--- src/rtl/encoder_8x3_stream_if.sv ---
// Handshake bundle for encoder_8x3_stream: an 8-bit request stream in,
// a stream of 3-bit indices out. The encoder takes the slave view;
// whatever feeds requests and consumes codes takes the master view.
interface encoder_8x3_stream_if;
  logic       in_valid;
  logic       in_ready;
  logic [7:0] in_data;
  logic       out_valid;
  logic       out_ready;
  logic [2:0] out_code;
  logic       out_last;
  logic       out_none;
  logic [3:0] out_count;

  modport slave (
    input  in_valid, in_data, out_ready,
    output in_ready, out_valid, out_code, out_last, out_none, out_count
  );

  modport master (
    output in_valid, in_data, out_ready,
    input  in_ready, out_valid, out_code, out_last, out_none, out_count
  );
endinterface

--- src/rtl/encoder_8x3_stream.sv ---
// Sequential 8-to-3 encoder. Accepts a request vector and then emits the
// binary index of every set bit, lowest first, one per output handshake.
// Every output is a register; next values are computed from the next
// pending vector so that a new code appears the cycle after a handshake.
module encoder_8x3_stream (
  input  logic                          clk,
  input  logic                          rst,
  encoder_8x3_stream_if.slave           bus
);

  typedef enum logic {IDLE, BUSY} state_e;

  state_e     state_q, state_d;
  logic [7:0] pending_q, pending_d;
  logic [3:0] count_q, count_d;
  logic [2:0] code_q, code_d;
  logic       last_q, last_d;
  logic       none_q, none_d;
  logic       valid_q, valid_d;
  logic       ready_q, ready_d;

  function automatic logic [3:0] popcount8(input logic [7:0] v);
    logic [3:0] n;
    n = 4'd0;
    for (int i = 0; i < 8; i++) n = n + {3'd0, v[i]};
    return n;
  endfunction

  // Scanning downward leaves the lowest set index as the final winner.
  function automatic logic [2:0] lowest_index(input logic [7:0] v);
    logic [2:0] idx;
    idx = 3'd0;
    for (int i = 7; i >= 0; i--) if (v[i]) idx = 3'(i);
    return idx;
  endfunction

  // State, pending vector and all registered outputs.
  // NOTE: sequential state uses non-blocking assignments so every register
  // samples the pre-edge value of the others, independent of statement order.
  always_ff @(posedge clk) begin
    if (rst) begin
      state_q   <= IDLE;
      pending_q <= 8'd0;
      count_q   <= 4'd0;
      code_q    <= 3'd0;
      last_q    <= 1'b0;
      none_q    <= 1'b0;
      valid_q   <= 1'b0;
      ready_q   <= 1'b0;
    end else begin
      state_q   <= state_d;
      pending_q <= pending_d;
      count_q   <= count_d;
      code_q    <= code_d;
      last_q    <= last_d;
      none_q    <= none_d;
      valid_q   <= valid_d;
      ready_q   <= ready_d;
    end
  end

  // Next state: load on input handshake, drain one bit per output handshake.
  // NOTE: every signal gets a hold value first so no path leaves it
  // unassigned, which would otherwise infer a latch.
  always_comb begin
    state_d   = state_q;
    pending_d = pending_q;
    count_d   = count_q;
    unique case (state_q)
      IDLE: begin
        if (bus.in_valid && ready_q) begin
          pending_d = bus.in_data;
          count_d   = popcount8(bus.in_data);
          state_d   = BUSY;
        end
      end
      BUSY: begin
        if (bus.out_ready) begin
          // v & (v-1) clears the lowest set bit, i.e. the one just emitted.
          pending_d = pending_q & (pending_q - 8'd1);
          if (last_q) state_d = IDLE;
        end
      end
      default: state_d = IDLE;
    endcase
  end

  // Output next values derived from where the FSM and pending vector go next.
  always_comb begin
    valid_d = (state_d == BUSY);
    ready_d = (state_d == IDLE);
    code_d  = 3'd0;
    last_d  = 1'b0;
    none_d  = 1'b0;
    if (state_d == BUSY) begin
      code_d = lowest_index(pending_d);
      // At most one bit left: true for the final set bit and the zero vector.
      last_d = ((pending_d & (pending_d - 8'd1)) == 8'd0);
      none_d = (pending_d == 8'd0);
    end
  end

  assign bus.in_ready  = ready_q;
  assign bus.out_valid = valid_q;
  assign bus.out_code  = code_q;
  assign bus.out_last  = last_q;
  assign bus.out_none  = none_q;
  assign bus.out_count = count_q;

endmodule
--- src/flat_wrapper.sv ---
// flat-port wrapper written by rule: the top's interface ports become plain ports
module encoder_8x3_stream_flat 
  (clk, rst, bus_in_valid, bus_in_data, bus_out_ready, bus_in_ready, bus_out_valid, bus_out_code, bus_out_last, bus_out_none, bus_out_count);
  encoder_8x3_stream_if bus_i ();
  input  logic clk;
  input  logic rst;
  input wire logic [$bits(bus_i.in_valid)-1:0] bus_in_valid;
  input wire logic [$bits(bus_i.in_data)-1:0] bus_in_data;
  input wire logic [$bits(bus_i.out_ready)-1:0] bus_out_ready;
  output wire logic [$bits(bus_i.in_ready)-1:0] bus_in_ready;
  output wire logic [$bits(bus_i.out_valid)-1:0] bus_out_valid;
  output wire logic [$bits(bus_i.out_code)-1:0] bus_out_code;
  output wire logic [$bits(bus_i.out_last)-1:0] bus_out_last;
  output wire logic [$bits(bus_i.out_none)-1:0] bus_out_none;
  output wire logic [$bits(bus_i.out_count)-1:0] bus_out_count;
  assign bus_i.in_valid = bus_in_valid;
  assign bus_i.in_data = bus_in_data;
  assign bus_i.out_ready = bus_out_ready;
  assign bus_in_ready = bus_i.in_ready;
  assign bus_out_valid = bus_i.out_valid;
  assign bus_out_code = bus_i.out_code;
  assign bus_out_last = bus_i.out_last;
  assign bus_out_none = bus_i.out_none;
  assign bus_out_count = bus_i.out_count;
  encoder_8x3_stream u_core (.clk(clk), .rst(rst), .bus(bus_i));
endmodule
--- config.mk ---
export PLATFORM = ihp-sg13g2
export DESIGN_NAME = encoder_8x3_stream_flat
export DESIGN_NICKNAME = d
export VERILOG_FILES = /design/src/rtl/encoder_8x3_stream_if.sv /design/src/rtl/encoder_8x3_stream.sv /design/src/flat_wrapper.sv
export SDC_FILE = /design/constraint.sdc
export NUM_CORES = 1
export LEC_CHECK = 0
export BUFFER_PORTS_ARGS = -buffer_cell sg13g2_buf_2
export CORE_UTILIZATION = 62
export DETAILED_ROUTE_END_ITERATION = 12
export PLACE_DENSITY_LB_ADDON = 0.05
export SYNTH_ARGS = -nofsm -noshare
export SYNTH_HDL_FRONTEND = slang
export SYNTH_SLANG_ARGS = --single-unit
--- constraint.sdc ---
create_clock -name clk -period 2.7 [get_ports clk]
set_clock_uncertainty 0.15 [all_clocks]
set_input_delay 0.405 -clock clk [delete_from_list [all_inputs] [get_ports clk]]
set_output_delay 0.405 -clock clk [all_outputs]
set_load 0.02 [all_outputs]
==> summary.md, run 1 <==
| Metric | Value |
|---|---|
| Layout Nets | `236` |
| Max stage delay on crit path | `0.26 ns` |
| Power Density | `233.7 nW/µm²` |
| Drt pass-1 iters | `4` |
| WL Metal2 | `2353 µm` |
| Least-Margin Pin Slew | `about 0.34 ns` |
| Most frequent cells in the layout | `nor2_1 (27), buf_2 (27), dfrbpq_1 (19), tiehi (19), nand2_1 (14)` |
| Starting Density | `65.51%` |
| Final setup fails | `0` |
| Crit-path most repeated cell | `a221oi_1` |
| Total GRT Usage | `under 10%` |
| Clk sink count | `19` |
| Vias in the first global route | `approximately 1300` |
| Clock Pin Slew Worst Setup and Hold Paths | `0.06 ns` |
| Delay-heaviest family, CP | `simple AND/OR/NAND/NOR gates` |
| Avg Cell Area, Syn | `roughly 14 µm²` |
| Port bufs | `22` |
| Cts repair resizes | `0` |
| Final setup TNS | `0 ns` |
| Die X-Extent | `98.39 µm` |
| Max VDD drop | `3.752 mV` |
| Status | `completed` |
| Yosys Warn Count | `1` |
| # rows | `16` |
| Worst R2R Path Depth | `7` |
| Cts bufs inserted | `5` |
| Crit end category | `register` |
| Crit start category | `input port` |
| Seq/Total Area, Yosys | `37.37%` |
| Worst EP arrival | `1.64 ns` |
| Post-route DRC | `0` |
| Die ar. | `around 9700 µm²` |
| MaxCap Viol Count | `0` |
| Skew-Pair Late Insertion Delay | `0.19 ns` |
| WS Path Type | `in -> reg` |
| Post-route ant nets | `0` |
| GP Congestion | `~0.47` |
| TritonCTS clock tree | `done` |
| Fin crit share | `64.72%` |
| Area growth syn-to-layout | `12.89%` |
| Largest net degree at the start of global routing | `9` |
| Ant. Diodes | `0` |
| Total Power | `0.6573 mW` |
| CTS root buf | `buf_2` |
| Die Span Y | `98.39 µm` |
| CTS hold repair buffers | `0` |
| Post-synthesis register bit count | `19` |
| Routed wl Metal4 | `around 280 µm` |
| DR vias/cell | `6.076` |
| Worst Hold Depth | `2` |
| Routed length on Metal3 | `between 2000 and 2500 µm` |
| Initial drt markers | `173` |
| IO Pins | `23` |
| Final Hold Fails | `0` |
| Via count | `1355` |
| HPWL Detailed | `3935 µm` |
| Ys flop type | `dfrbpq_1` |
| Fin. max-slew vios | `0` |
| Clock H-tree levels | `2` |
| CTS max path bufs | `2` |
| Core area | `3803 µm²` |
| WL per Instance | `21.16 µm` |
| Yosys cell types | `29` |
| Max-fanout violation count | `0` |
| Unrepaired setup endpoints after global routing | `false` |
| Total congestion overflow | `0` |
| Fmax | `572.2 MHz` |
| WP buf/inv | `1` |
| Worst hold-check path type | `reg -> reg` |
| Initial antenna violation count | `0` |
| Slowest-stage cell, CP | `nand3b_1` |
| Share of cells above drive strength 1 | `13.00%` |
| First-pass GRT wire length | `between 7000 and 8000 µm` |
| Static Leak | `slightly above 70 nW` |
| Cell Area, Synth | `around 2500 µm²` |
| DP Area | `2762 µm²` |
| Post-CTS Setup Bufs | `0` |
| Final instance area | `2812 µm²` |
| Required @ worst endpoint | `2.60 ns` |
| # Taps | `0` |
| Slew HR | `86.55%` |
| WL final | `4719 µm` |
| Worst setup margin | `0.9525 ns` |
| Critical-path maximum fanout | `6` |
| Worst path depth | `8` |
| Post-synthesis cell count | `176` |
| Fin crit period | `about 1.7 ns` |
| Place WS | `0.7739 ns` |
| Crit-path cells | `buf_2, nand3b_1, nor2_2, a22oi_1, a221oi_1, nand2_1, or3_1, a221oi_1` |
[logic make-up (layout without fill, tap and decap cells)]
family                    count (synthesis)  after routing  share of synthesized area (%)
AOI/OAI and AO/OA                        39             39                          16.60
xor gates and xnor gates                  8              8                          4.662
buffers and inverters                    19             48                          7.430
DFF                                      19             19                          37.37
muxes                                     5              5                          3.642
other                                     1             19                         0.2914
and+or+nand+nor                          85             85                          30.01
[synthesized netlist by cell type (3+ instances only)]
| library cell | instances | share of area (%) |
|---|---|---|
| dfrbpq_1 | 19 | 37 |
| xnor2_1 | 7 | 4.1 |
| buf_8 | 4 | 3.8 |
| nand2_1 | 14 | 4.1 |
| nand2b_1 | 5 | 1.8 |
| nand3_1 | 6 | 2.2 |
| a21oi_1 | 12 | 4.4 |
| and2_1 | 6 | 2.2 |
| a22oi_1 | 5 | 2.2 |
| nor3_1 | 8 | 2.9 |
| buf_1 | 3 | 0.87 |
| o21ai_1 | 11 | 4.0 |
| nand3b_1 | 5 | 2.5 |
| or3_1 | 3 | 1.5 |
| a221oi_1 | 6 | 3.5 |
| nor2_1 | 27 | 7.9 |
| nor2b_1 | 3 | 1.1 |
| inv_1 | 11 | 2.4 |
| nor4_1 | 3 | 1.3 |
| mux2_1 | 5 | 3.6 |
| a21o_1 | 5 | 2.5 |
[through the flow]
stage	cells	util, %	hold slack, ns
3_3_place_gp	217	72.61	0.1357
6_report	223	73.95	0.1644
5_1_grt	223	73.95	0.1824
3_5_place_dp	217	72.61	0.1507
4_1_cts	223	73.95	0.1681
2_1_floorplan	194	-	0.1854
[routing by layer]
layer   global-route usage, %  part of all wire [%]  vias to the layer above
Metal4                      0                   5.8                        0
Metal3                  11.24                    44                       59
Metal5                      0                     0                        -
Metal1                      -                     -                      694
Metal2                  19.35                    50                      602
[worst reg2reg max path, stage delays in order, from the launching register on]
cell and delay [ns]:
dfrbpq_1 0.23, nand3b_1 0.28, nor2_2 0.13, a22oi_1 0.12, a221oi_1 0.24, nand2_1 0.13
or3_1 0.17, a221oi_1 0.12
[power by group]
| part | internal, mW | total, mW | switching, mW |
|---|---|---|---|
| combinational | 0.0612 | 0.148 | 0.0863 |
| sequential | 0.403 | 0.411 | 0.00763 |
| clock | 0.0380 | 0.0989 | 0.0609 |
[cell type report]
| class | instances | area, µm² |
|---|---|---|
| clock buffer | 5 | 45.36 |
| clock inverter | 1 | 5.443 |
| fill | 206 | 990.7 |
| inverter | 11 | 59.88 |
| multi-input combinational | 137 | 1368 |
| sequential | 19 | 930.8 |
| tie | 19 | 137.9 |
| timing repair buffer | 31 | 264.9 |
[registers in the layout (all words and copies together), names as in the netlist]
name,count
u_core.pending_q,8
u_core.bus.out_none,1
u_core.bus.out_valid,1
u_core.bus.out_code,3
u_core.bus.in_ready,1
u_core.bus.out_last,1
u_core.bus.out_count,4
[final timing paths]
path         slack [ns]                 endpoint                     from
max                0.95      u_core.bus.out_last            bus_out_ready
min                0.16  u_core.bus.out_count[1]  u_core.bus.out_count[1]
max reg2reg        0.98      u_core.bus.out_last     u_core.bus.out_valid
min reg2reg        0.16  u_core.bus.out_count[1]  u_core.bus.out_count[1]
Power figures use the tool's default switching activity.
==> run 2, diff against run 1 <==
Settings changed: ABC_AREA set to 1, CORE_AREA set to 18 18 81 84, CORE_UTILIZATION 62 to unset, DIE_AREA set to 0 0 99 102.
Clock period 2.7 ns to 1.8 ns, I/O delays scaled along.
==> run 2 against run 1 <==
  * Utilization fell by 9.3 points
  * Global-route usage fell by 1.4 points
  * Critical path depth rose by 5
  * Via count fell by 16%
  * Sequential share of layout area rose by 2.9 points
  * Sequential power rose by 50%
  * Register-to-register slack got worse by 0.84 ns
  * Flip-flop and latch count did not move
  * Non-clock buffer count rose by 9
  * Worst hold slack got worse by 0.098 ns
  * Worst setup slack got worse by 0.81 ns
  * First-iteration DRC count fell by 50%
  * Largest cell class unchanged
==> summary.md, run 2 <==
| Metric | Value |
|---|---|
| Share of cells above drive strength 1 | `27.10% (+14 points)` |
| HPWL Detailed | `3192 µm (-19%)` |
| Worst hold-check path type | `in -> reg` |
| Via count | `1143 (-16%)` |
| Synth area leaders | `dfrbpq_1 (44%), nand2_1 (8.6%), nor2_1 (6.2%)` |
| Fmax | `602.4 MHz` |
| Clk sink count | `19 (unchanged)` |
| WL per Instance | `18.78 µm (-11%)` |
| CTS max path bufs | `2 (unchanged)` |
| Dpl cells | `195 (-10%)` |
| # Taps | `0 (unchanged)` |
| Yosys top cell by area | `dfrbpq_1` |
| Cell Area, Synth | `2108 µm² (-15%)` |
| GRT Max-Usage Layer | `Metal2` |
| GP Congestion | `0.4549 (-3.3%)` |
| Vias in the first global route | `1025 (-22%)` |
| # rows | `17 (+1)` |
| WL final | `4018 µm (-15%)` |
| Post-Layout Cell Count | `214 (-4.0%)` |
| Max-fanout violation count | `0 (unchanged)` |
| DR vias/cell | `5.341 (-12%)` |
| First-pass GRT wire length | `6436 µm (-17%)` |
| Final setup fails | `0 (unchanged)` |
| Seq/Total Area, Yosys | `44.15% (+6.8 points)` |
| Initial drt markers | `86 (-50%)` |
| Crit start category | `register` |
| Metal3 GRT Util | `8.584% (-2.7 points)` |
| CTS root buf | `buf_2` |
| Critical-path maximum fanout | `8 (+2)` |
| IO Pins | `23 (unchanged)` |
| WS Path Type | `reg -> reg` |
| Post-route ant nets | `0 (unchanged)` |
| Drt pass-1 iters | `4 (unchanged)` |
| Avg Cell Area, Syn | `13.78 µm² (-2.6%)` |
| Status | `completed` |
| MaxCap Viol Count | `0 (unchanged)` |
| Die Span Y | `102 µm (+3.7%)` |
| Metal4 Track Usage GR | `0.1881% (+0.19 points)` |
| Cts bufs inserted | `5 (unchanged)` |
| Ant. Diodes | `0 (unchanged)` |
| Starting Density | `52.58% (-13 points)` |
| Area growth syn-to-layout | `22.98%` |
| Yosys Warn Count | `1 (unchanged)` |
| Max VDD drop | `3.181 mV (-15%)` |
| Largest Register | `u_core.pending_q` |
| Port bufs | `22 (unchanged)` |
| TritonCTS clock tree | `done` |
| Crit end category | `register` |
| Post-synthesis cell count | `153 (-13%)` |
| Final Hold Fails | `0 (unchanged)` |
| Clock Pin Slew Worst Setup and Hold Paths | `0.06 ns (about the same)` |
| Layout Nets | `227 (-3.8%)` |
| Total GRT Usage | `5.976% (-1.4 points)` |
| Least-Margin Pin Slew | `0.3062 ns (-0.03097 ns)` |
| Metal2 Resource Use GR | `15.89% (-3.5 points)` |
| Final setup TNS | `0 ns (unchanged)` |
| Most numerous cell in the Yosys netlist | `nand2_1` |
| Slew HR | `87.79% (+1.2 points)` |
| Yosys top cell area share | `44.15% (+6.8 points)` |
| Post-synthesis register bit count | `19 (unchanged)` |
| Core area | `4010 µm² (+5.4%)` |
| Largest register FFs | `8 (unchanged)` |
| Static Leak | `97.45 nW (+38%)` |
| Initial antenna violation count | `0 (unchanged)` |
| Worst EP arrival | `1.57 ns (-0.07 ns)` |
| Ys flop type | `dfrbpq_1` |
| Power Density | `378.5 nW/µm² (+62%)` |
| Post-route DRC | `0 (unchanged)` |
| Die X-Extent | `99 µm (+0.63%)` |
| Fin crit period | `1.660 ns` |
| Total congestion overflow | `0 (unchanged)` |
| Commonest non-fill, non-tap cell in the layout | `buf_2` |
| Skew-Pair Late Insertion Delay | `0.20 ns (about the same)` |
| Yosys cell types | `29 (unchanged)` |
| Largest net degree at the start of global routing | `9 (unchanged)` |
| Die ar. | `10100 µm² (+4.3%)` |
| Fin. max-slew vios | `0 (unchanged)` |
| Most frequent cells in the layout | `buf_2 (28), nand2_1 (25), tiehi (19)` |
| Synth cell count leaders | `nand2_1 (25), dfrbpq_1 (19), inv_1 (18), nor2_1 (18), o21ai_1 (13)` |
| Clock H-tree levels | `2 (unchanged)` |
| CTS hold repair buffers | `0 (unchanged)` |
| Required @ worst endpoint | `1.70 ns (-0.90 ns)` |
| Fin crit share | `around 90%` |
[run 2: cell type report]
type | count | area, µm²
fillers | 225 | 1417
flip-flops and latches | 19 | 932.6
inverters | 26 | 161.5
clock buffers | 5 | 45.36
repair buffers | 40 | 332.0
clock inverters | 1 | 5.443
tie cells | 19 | 137.9
multi-input cells | 104 | 978.0
[run 2: final timing paths]
kind,start,end,slack [ns],cells after the start
hold reg to reg,u_core.bus.out_count[1],u_core.bus.out_count[1],0.19,2
hold / removal,rst,u_core.bus.out_count[2],0.07,2
setup / recovery,u_core.bus.out_valid,u_core.bus.out_last,0.14,13
setup reg to reg,u_core.bus.out_valid,u_core.bus.out_last,0.14,13
[run 2: per-layer routing]
layer,part of all wire [%],vias to the layer above,wire length [µm]
Metal1,-,604,-
Metal2,55,494,2197
Metal3,39,45,1570
Metal4,6.2,0,250
Metal5,0,-,0
[run 2: critical path, stage by stage (launching register included)]
cell,delay [ns]
dfrbpq_2,0.21
inv_4,0.03
nand3_1,0.26
inv_2,0.09
nor2_1,0.05
a22oi_1,0.14
inv_2,0.07
nor2_2,0.07
inv_2,0.05
nor2_2,0.08
inv_2,0.04
nand2_1,0.03
nand4_1,0.11
nor4_2,0.15
[run 2: through the flow]
step	setup WS [ns]	hold slack (ns)	instance area, µm²	util [%]	power (mW)
floorplan	0.3705	0.2020	2239	-	0.7634
global placement	0.02211	0.1490	2429	60.59	0.8089
detailed placement	0.003453	0.1739	2429	60.59	0.8149
CTS	0.07111	0.07193	2480	61.86	0.9624
global route	-0.04422	0.05973	2593	64.66	1.035
finish	0.1399	0.06666	2593	64.66	0.9815
[run 2: kinds of logic after synthesis]
group	synth area share (%)
AND/OR/NAND/NOR	30.04
AO/OA/AOI/OAI	13.68
buffers and inverters	9.725
flip-flops	44.15
XOR/XNOR	2.066
other	0.3443
[run 2: power breakdown]
part / total [mW] / switching [mW] / internal, mW
Combinational: 0.212 / 0.131 / 0.0814
Clock: 0.153 / 0.0956 / 0.0570
Sequential: 0.617 / 0.00961 / 0.607
Total: 0.981 / 0.236 / 0.745
[run 2: repair_timing]
action / 4_1_cts / 5_1_grt
setup buffers: 0 / 13
gates resized for setup: 0 / 6
endpoints found under the setup margin: 0 / 1
